**config.mk**
```make
export PLATFORM = asap7
export DESIGN_NAME = mem_stall_ctrl_flat
export DESIGN_NICKNAME = d
export VERILOG_FILES = /design/src/rtl/mem_stall_ctrl_pkg.sv /design/src/rtl/mem_stall_ctrl_if.sv /design/src/rtl/mem_stall_ctrl_sat_counter.sv /design/src/rtl/mem_stall_ctrl.sv /design/src/flat_wrapper.sv
export SDC_FILE = /design/constraint.sdc
export NUM_CORES = 1
export LEC_CHECK = 0
export BUFFER_PORTS_ARGS = -buffer_cell BUFx2_ASAP7_75t_R
export CAP_MARGIN = 0
export CORE_MARGIN = 0.5
export CORE_UTILIZATION = 30
export CORNER = BC
export DETAILED_ROUTE_END_ITERATION = 8
export GPL_TIMING_DRIVEN = 0
export PLACE_DENSITY = 0.47
export SYNTH_ARGS = -nofsm -noshare
export SYNTH_HDL_FRONTEND = slang
export SYNTH_SLANG_ARGS = --single-unit
```
**constraint.sdc**
```tcl
# times in ps, capacitances in fF
create_clock -name clk_i -period 239 [get_ports clk_i]
set_input_delay 35.85 -clock clk_i [delete_from_list [all_inputs] [get_ports clk_i]]
set_output_delay 35.85 -clock clk_i [all_outputs]
set_load 5 [all_outputs]
```
**src/rtl/mem_stall_ctrl_pkg.sv**
```systemverilog
// Shared types and sizing helpers for the load/store stall controller.
package mem_stall_pkg;

   typedef enum logic [1:0] {ST_IDLE, ST_WAIT, ST_DONE} stall_state_t;

   // Bits needed to hold the larger of the latency and timeout limits.
   function automatic int unsigned clog2max(input int unsigned a, input int unsigned b);
      int unsigned m;
      m = (a > b) ? a : b;
      return $clog2(m + 1);
   endfunction

endpackage

```
**src/rtl/mem_stall_ctrl_if.sv**
```systemverilog
// Core-side handshake between the datapath and the data-memory stall controller.
interface mem_stall_ctrl_if #(
   parameter int unsigned PERF_W = 32
);
   logic              mem_req_i;
   logic              mem_we_i;
   logic              mem_ready_i;
   logic              stall_o;
   logic              mem_req_o;
   logic              mem_we_o;
   logic              timeout_o;
   logic [PERF_W-1:0] stall_cycles_o;

   modport master (
      output mem_req_i, mem_we_i, mem_ready_i,
      input  stall_o, mem_req_o, mem_we_o, timeout_o, stall_cycles_o
   );

   modport slave (
      input  mem_req_i, mem_we_i, mem_ready_i,
      output stall_o, mem_req_o, mem_we_o, timeout_o, stall_cycles_o
   );
endinterface

```
**src/rtl/mem_stall_ctrl_sat_counter.sv**
```systemverilog
// Saturating up-counter with synchronous active-high reset.
module sat_counter #(
   parameter int unsigned W = 32
) (
   input  logic         clk_i,
   input  logic         rst_i,
   input  logic         inc_i,
   output logic [W-1:0] count_o
);

   always_ff @(posedge clk_i) begin
      if (rst_i) begin
         count_o <= '0;
      end else if (inc_i && (count_o != '1)) begin
         count_o <= count_o + 1'b1;
      end
   end

endmodule

```
**src/rtl/mem_stall_ctrl.sv**
```systemverilog
// Load/store stall controller: holds the core for a fixed latency or until memory
// ready (with timeout), then frees it for one cycle. Counts stalled cycles.
module mem_stall_ctrl
   import mem_stall_pkg::*;
#(
   parameter int unsigned LATENCY   = 1,
   parameter int unsigned USE_READY = 0,
   parameter int unsigned TIMEOUT   = 255,
   parameter int unsigned PERF_W    = 32
) (
   input logic              clk_i,
   input logic              rst_i,
   mem_stall_ctrl_if.slave  bus
);

   localparam int unsigned      CNT_W    = clog2max(LATENCY, TIMEOUT);
   localparam logic [CNT_W-1:0] LAT_LAST = CNT_W'(LATENCY - 1);
   localparam logic [CNT_W-1:0] TO_LAST  = CNT_W'(TIMEOUT);

   stall_state_t     state, state_nxt;
   logic [CNT_W-1:0] cnt, cnt_nxt;
   logic             timeout_q, timeout_nxt;
   logic             stall;

   always_ff @(posedge clk_i) begin
      if (rst_i) begin
         state     <= ST_IDLE;
         cnt       <= '0;
         timeout_q <= 1'b0;
      end else begin
         state     <= state_nxt;
         cnt       <= cnt_nxt;
         timeout_q <= timeout_nxt;
      end
   end

   always_comb begin
      state_nxt   = state;
      cnt_nxt     = cnt;
      timeout_nxt = 1'b0;
      case (state)
         ST_IDLE: begin
            if (bus.mem_req_i) begin
               if ((USE_READY == 0) ? (LATENCY == 1) : bus.mem_ready_i) begin
                  state_nxt = ST_DONE;
               end else begin
                  state_nxt = ST_WAIT;
                  cnt_nxt   = CNT_W'(1);
               end
            end
         end
         ST_WAIT: begin
            // A dropped request (flush) wins over completion and timeout.
            if (!bus.mem_req_i) begin
               state_nxt = ST_IDLE;
               cnt_nxt   = '0;
            end else if (USE_READY == 0) begin
               if (cnt == LAT_LAST) state_nxt = ST_DONE;
               else                 cnt_nxt   = cnt + 1'b1;
            end else if (bus.mem_ready_i) begin
               state_nxt = ST_DONE;
            end else if (cnt == TO_LAST) begin
               state_nxt   = ST_DONE;
               timeout_nxt = 1'b1;
            end else begin
               cnt_nxt = cnt + 1'b1;
            end
         end
         default: begin
            state_nxt = ST_IDLE;
            cnt_nxt   = '0;
         end
      endcase
   end

   assign stall              = !rst_i && bus.mem_req_i && (state != ST_DONE);
   assign bus.stall_o        = stall;
   assign bus.mem_req_o      = stall;
   assign bus.mem_we_o       = stall && bus.mem_we_i;
   assign bus.timeout_o      = timeout_q;

   sat_counter #(
      .W (PERF_W)
   ) u_perf (
      .clk_i   (clk_i),
      .rst_i   (rst_i),
      .inc_i   (stall),
      .count_o (bus.stall_cycles_o)
   );

endmodule
```
**src/flat_wrapper.sv**
```systemverilog
// flat-port wrapper written by rule: the top's interface ports become plain ports
module mem_stall_ctrl_flat import mem_stall_pkg::*;
#(
   parameter int unsigned LATENCY   = 1,
   parameter int unsigned USE_READY = 0,
   parameter int unsigned TIMEOUT   = 255,
   parameter int unsigned PERF_W    = 32
)
  (clk_i, rst_i, bus_mem_req_i, bus_mem_we_i, bus_mem_ready_i, bus_stall_o, bus_mem_req_o, bus_mem_we_o, bus_timeout_o, bus_stall_cycles_o);
  mem_stall_ctrl_if #(.PERF_W(PERF_W)) bus_i ();
  input logic clk_i;
  input logic rst_i;
  input wire logic [$bits(bus_i.mem_req_i)-1:0] bus_mem_req_i;
  input wire logic [$bits(bus_i.mem_we_i)-1:0] bus_mem_we_i;
  input wire logic [$bits(bus_i.mem_ready_i)-1:0] bus_mem_ready_i;
  output wire logic [$bits(bus_i.stall_o)-1:0] bus_stall_o;
  output wire logic [$bits(bus_i.mem_req_o)-1:0] bus_mem_req_o;
  output wire logic [$bits(bus_i.mem_we_o)-1:0] bus_mem_we_o;
  output wire logic [$bits(bus_i.timeout_o)-1:0] bus_timeout_o;
  output wire logic [$bits(bus_i.stall_cycles_o)-1:0] bus_stall_cycles_o;
  assign bus_i.mem_req_i = bus_mem_req_i;
  assign bus_i.mem_we_i = bus_mem_we_i;
  assign bus_i.mem_ready_i = bus_mem_ready_i;
  assign bus_stall_o = bus_i.stall_o;
  assign bus_mem_req_o = bus_i.mem_req_o;
  assign bus_mem_we_o = bus_i.mem_we_o;
  assign bus_timeout_o = bus_i.timeout_o;
  assign bus_stall_cycles_o = bus_i.stall_cycles_o;
  mem_stall_ctrl #(.LATENCY(LATENCY), .USE_READY(USE_READY), .TIMEOUT(TIMEOUT), .PERF_W(PERF_W)) u_core (.clk_i(clk_i), .rst_i(rst_i), .bus(bus_i));
endmodule
```
==> results of run 1 <==
[area by class of cell]
cell class / count / area, µm² / share of cell area, %
Buffer: 9 / 0.8894 / 2.646
Clock buffer: 8 / 0.9040 / 2.690
Inverter: 38 / 1.662 / 4.946
Multi-Input combinational cell: 138 / 14.93 / 44.43
Sequential cell: 33 / 9.667 / 28.76
Tap cell: 70 / 2.041 / 6.074
Tie cell: 1 / 0.04374 / 0.1302
Timing Repair Buffer: 46 / 3.470 / 10.33
[critical path: stages, from the launching register on]
cell	delay (ps)
DFFHQNx1	53
OR4x2	42
OR4x1	30
BUFx6f	17
NOR3x1	21
BUFx6f	22
OA31x2	23
OA21x2	15
[what timing repair did]
action | 4_1_cts | 5_1_grt
pin swaps | 1 | 0
setup endpoints to repair | 1 | 1
gates resized for setup | 0 | 3
setup buffers | 3 | 5
[state kept, by name, indices dropped and copies added, names as in the netlist]
register / count
u_core.state: 1
u_core.u_perf.count_o: 32
[metal layers]
layer	track usage (%)	share of wire, %	vias up	wire length, µm
M1	-	-	879	-
M2	16.56	43	1183	267
M3	13.84	48	106	299
M4	2.207	6.1	25	38
M5	1.984	2.9	0	18
M6	0	0	0	0
M7	0	0	-	0
[final timing paths]
kind,to,cells past startpoint,startpoint
worst max-delay path,u_core.u_perf.count_o[29],7,u_core.u_perf.count_o[15]
worst min-delay path,u_core.state[1],3,rst_i
worst min register to register,u_core.u_perf.count_o[31],1,u_core.u_perf.count_o[31]
worst max register to register,u_core.u_perf.count_o[29],7,u_core.u_perf.count_o[15]
[report_power, final]
part	switching [W]	leakage, nW	internal, W
sequential	0.00000168	5.58	0.000208
clock	0.0000737	0.718	0.0000897
combinational	0.0000134	14.6	0.00000771
[cell usage after synthesis (all sizes together), types with 4 or more instances]
cell type	count	area share (%)
AO21	15	4.9
DFFHQN	33	35
NAND2	4	1.3
BUF	9	3.3
OR2	8	2.6
OAI21	5	2.1
OR3	16	5.2
INV	38	6.1
OA211	5	2.1
OA21	4	1.5
AND3	14	4.5
OR5	8	3.4
AND2	6	1.9
NOR2	10	3.2
NOR3	7	4.1
OR4	19	7.3
[through the flow]
stage	setup TNS [ps]	hold WS [ps]	setup WS [ps]	total power [W]	util, %
2_1_floorplan	0	37.23	14.38	0.0002334	-
3_3_place_gp	-7.969	38.46	-7.578	0.0002395	35.79
3_5_place_dp	-7.639	39.26	-7.268	0.0002394	35.79
4_1_cts	0	24.63	1.329	0.0003973	37.09
5_1_grt	0	24.59	0.3483	0.0004049	37.63
6_report	0	24.95	3.869	0.0003941	37.63
[cells by family after synthesis]
| kind of cell | count (synthesis) | share of synthesized area, % |
|---|---|---|
| and+or+nand+nor | 95 | 34.75 |
| buffers and inverters | 47 | 9.398 |
| AOI/OAI and AO/OA | 41 | 19.07 |
| DFF | 33 | 35.45 |
| xor gates and xnor gates | 2 | 1.182 |
| other | 1 | 0.1611 |
==> metrics, run 1 <==
register area share after synthesis 35.45%; die height ~11 µm; Hold Buf Count CTS 0; Critical Path Fanout Max 10; Fill cells ~500; ratio of cells with drive above 1 in the final layout a little over a third; #FFs+latches synth 33; Setup crit end kind flip-flop; Post-Syn Area about 27 µm²; TritonCTS clock tree done; most frequent cells in the layout BUFx2 (49), INVx1 (38), DFFHQNx1 (30), OR4x1 (17), OR3x1 (16); worst hold path type input port to flip-flop; Syn-to-layout area delta 23.79%; CP Launch Type flip-flop; Starting Density between 30% and 40%; Fin. Hold Viols 0; fin crit period 235.1 ps; clock root buffer BUFx2; H-tree depth 2; IO Count 41; DR pass1 iterations 3; vias in the first global route just over 2000; DRT iter0 DRCs 58; CTS Sinks 33; placed instance count 327; crit path DAT 266 ps; Max-cap violations 0; ANT nets after route 0; Core Region 89.30 µm²; R2R Setup Slk just under 4 ps; relative slew slack roughly 86%; Crit Path Class flip-flop to flip-flop; FFs w/ async S/R, synth 0%; final std cells w/o fill between 300 and 400; syn_nets between 200 and 250; Final GP Congestion roughly 0.54; Synth cell types 29; Final Setup Violations 0; Nets about 280; largest net degree at the start of global routing 11; HPWL Detailed ~460 µm; period utilisation layout 98.38%; Mapped Cells approximately 220; top_reg_cell synth DFFHQNx1; Peak supply drop 2.863 mV; Vias/cell 6.394; die area 110.5 µm²; routed via count 2193; status finished clean; Slew Limit Fails 0; Row Count 35; n_diodes 0; first-pass GRT wire length 985 µm; global route overflow 0; Design Area, Final 33.61 µm²; most common cell after layout, fill and taps aside BUFx2; Clock Skew 3.796 ps; RSZ-0062 raised after global routing false; CP required 270 ps; CTS Buf Count 5; Placement Cell Area 31.96 µm²; # DRC 0; WL per Instance ~1.8 µm; die width 10.51 µm; Yosys warnings 1; Post-Route WL 623 µm; Global Route Usage Sum slightly above 7%; Pleak around 21 nW; Max clock buf depth 2; Slew @ Worst Pin 46.05 ps; Worst-Skew Late Latency 39 ps; Pwr Density 11730 nW/µm²; Fmax 4253 MHz; Reg clk slew, reported paths 25 ps; I/O Buffers 38; syn avg cell area 0.1240 µm²
No activity file was read; power rests on OpenSTA's default activity.
==> run 2: changes to the inputs <==
--- a/config.mk
+++ b/config.mk
@@ -10,6 +10,7 @@
 export CORE_MARGIN = 0.5
 export CORE_UTILIZATION = 30
 export CORNER = BC
+export CTS_BUF_LIST = BUFx4_ASAP7_75t_R BUFx8_ASAP7_75t_R BUFx16f_ASAP7_75t_R
 export DETAILED_ROUTE_END_ITERATION = 8
 export GPL_TIMING_DRIVEN = 0
 export PLACE_DENSITY = 0.47
==> metrics, run 2 (synthesis gave the netlist of run 1 again) <==
status finished clean (unchanged); CP required 273 ps (was 270 ps); period utilisation layout 98.12% (was 98.38%); Final GP Congestion 0.5383 (unchanged); Starting Density 30.40% (unchanged); global route overflow 0 (unchanged); DR pass1 iterations 4 (was 3); final std cells w/o fill 342 (was 343); # DRC 0 (unchanged); crit path DAT 269 ps (was 266 ps); Fill cells 496 (was 502); I/O Buffers 38 (unchanged); ratio of cells with drive above 1 in the final layout 36.03% (was 36.26%); largest net degree at the start of global routing 11 (unchanged); Max clock buf depth 2 (unchanged); most frequent cells in the layout BUFx2 (43), INVx1 (38), DFFHQNx1 (30), OR4x1 (17), OR3x1 (16) (was BUFx2 (49), INVx1 (38), DFFHQNx1 (30), OR4x1 (17), OR3x1 (16)); Worst-Skew Late Latency 42 ps (was 39 ps); Setup crit end kind flip-flop (unchanged); Peak supply drop 2.916 mV (was 2.863 mV); max reg flops 32 (unchanged); CP Launch Point u_core.u_perf.count_o[8] (was u_core.u_perf.count_o[15]); Slew Limit Fails 0 (unchanged); Max-cap violations 0 (unchanged); HPWL Detailed 460.1 µm (unchanged); Sequential cell area 9.667 µm² (unchanged); largest reg by FF count u_core.u_perf.count_o (unchanged); Pwr Density 11060 nW/µm² (was 11730 nW/µm²); Design Area, Final 33.34 µm² (was 33.61 µm²); Hold Buf Count CTS 0 (unchanged); Worst Hold Launch rst_i (unchanged); Crit Path Class flip-flop to flip-flop (unchanged); routed via count 2220 (was 2193); CTS Sinks 33 (unchanged); H-tree depth 2 (unchanged); first-pass GRT wire length 986 µm (was 985 µm); Critical Path Fanout Max 10 (unchanged); IO Count 41 (unchanged); clock root buffer BUFx4 (was BUFx2); Fin. Hold Viols 0 (unchanged); TritonCTS clock tree done (unchanged); WHS 23.09 ps (was 24.95 ps); Syn-to-layout area delta 22.82% (was 23.79%); most common cell after layout, fill and taps aside BUFx2 (unchanged); Core Region 89.30 µm² (unchanged); wl on M2 266 µm (was 267 µm); M3 WL post-DR 298 µm (was 299 µm); Crit path largest cell delay 51 ps (was 53 ps); DRT iter0 DRCs 58 (unchanged); top flop regs u_core.u_perf.count_o: 32 flops, u_core.state: 1 flops (unchanged); die area 110.5 µm² (unchanged); multi-input logic area 14.93 µm² (unchanged); placed instance count 327 (unchanged); ANT nets after route 0 (unchanged); Nets 276 (was 277); final core occ 37.34% (was 37.63%); Slowest-stage cell, CP DFFHQNx2 (was DFFHQNx1); die width 10.51 µm (unchanged); reg2reg start u_core.u_perf.count_o[8] (was u_core.u_perf.count_o[15]); Vias/cell 6.491 (was 6.394); CP Cell Sequence OR4x1 -> BUFx6f -> OR4x1 -> BUFx6f -> NOR3x1 -> BUFx6f -> OA31x2 -> OA21x2 (was OR4x2 -> OR4x1 -> BUFx6f -> NOR3x1 -> BUFx6f -> OA31x2 -> OA21x2); Global Route Usage Sum 7.102% (was 7.108%); fin crit period 234.5 ps (was 235.1 ps); M4 wire length 43 µm (was 38 µm); Final Setup Violations 0 (unchanged); n_diodes 0 (unchanged); Slew @ Worst Pin 47.24 ps (was 46.05 ps); Row Count 35 (unchanged); CP Launch Type flip-flop (unchanged); WL per Instance 1.830 µm (was 1.816 µm); relative slew slack 85.24% (was 85.61%); most used cell, CP BUFx6f (unchanged); worst hold path type input port to flip-flop (unchanged); final total power 0.0003687 W (was 0.0003941 W); Placement Cell Area 31.96 µm² (unchanged); die height 10.51 µm (unchanged); Pleak 20.56 nW (was 20.91 nW); Clock Skew 3.122 ps (was 3.796 ps); Reg clk slew, reported paths 16 ps (was 25 ps); Fmax 4264 MHz (was 4253 MHz); RSZ-0062 raised after global routing false (unchanged); Post-Route WL 626 µm (was 623 µm); vias in the first global route 2030 (was 2046); CTS Buf Count 5 (unchanged)
==> run 2: area by class of cell <==
type	instances	area share (%)
inverters	38	4.985
tie cells	1	0.1312
well taps	70	6.122
repair buffers	45	10.14
multi-input cells	138	44.77
clock buffers	6	1.836
flip-flops and latches	33	28.99
clock inverters	2	0.3498
plain buffers	9	2.667
==> run 2: final timing paths <==
check                                                 end  slack [ps]  depth (start not counted)
worst max-delay path            u_core.u_perf.count_o[29]           4                          8
worst min-delay path                      u_core.state[1]          23                          3
worst max register to register  u_core.u_perf.count_o[29]           4                          8
worst min register to register  u_core.u_perf.count_o[31]          39                          1
==> run 2: power by group <==
part | switching [W] | internal [W]
logic | 0.0000133 | 0.00000771
registers | 0.00000168 | 0.000209
clock network | 0.0000744 | 0.0000626
==> run 2: metrics by stage <==
stage               setup WS [ps]  TNS (ps)
detailed placement         -7.268    -7.639
global placement           -7.578    -7.969
finish                      4.486         0
global route               0.6243         0
floorplan                   14.38         0
CTS                         2.975         0
==> run 2: worst max-delay path: cells and delay by family (launching register included) <==
family                 cells  cell delay, ps
AOI/OAI and AO/OA          2              38
DFF                        1              51
buffers and inverters      3              56
and+or+nand+nor            3              77
==> run 2: repair_timing <==
action	4_1_cts	5_1_grt
pin swaps	1	0
setup buffers	3	4
endpoints found under the setup margin	1	1
gates resized for setup	0	3
==> run 2: layer usage <==
metal  up-vias  track usage [%]  share of wire [%]
M6           0                0                  0
M7           -                0                  0
M3         117            13.81                 48
M1         877                -                  -
M4          23            2.207                6.9
M2        1203            16.66                 42
M5           0            1.870                2.7
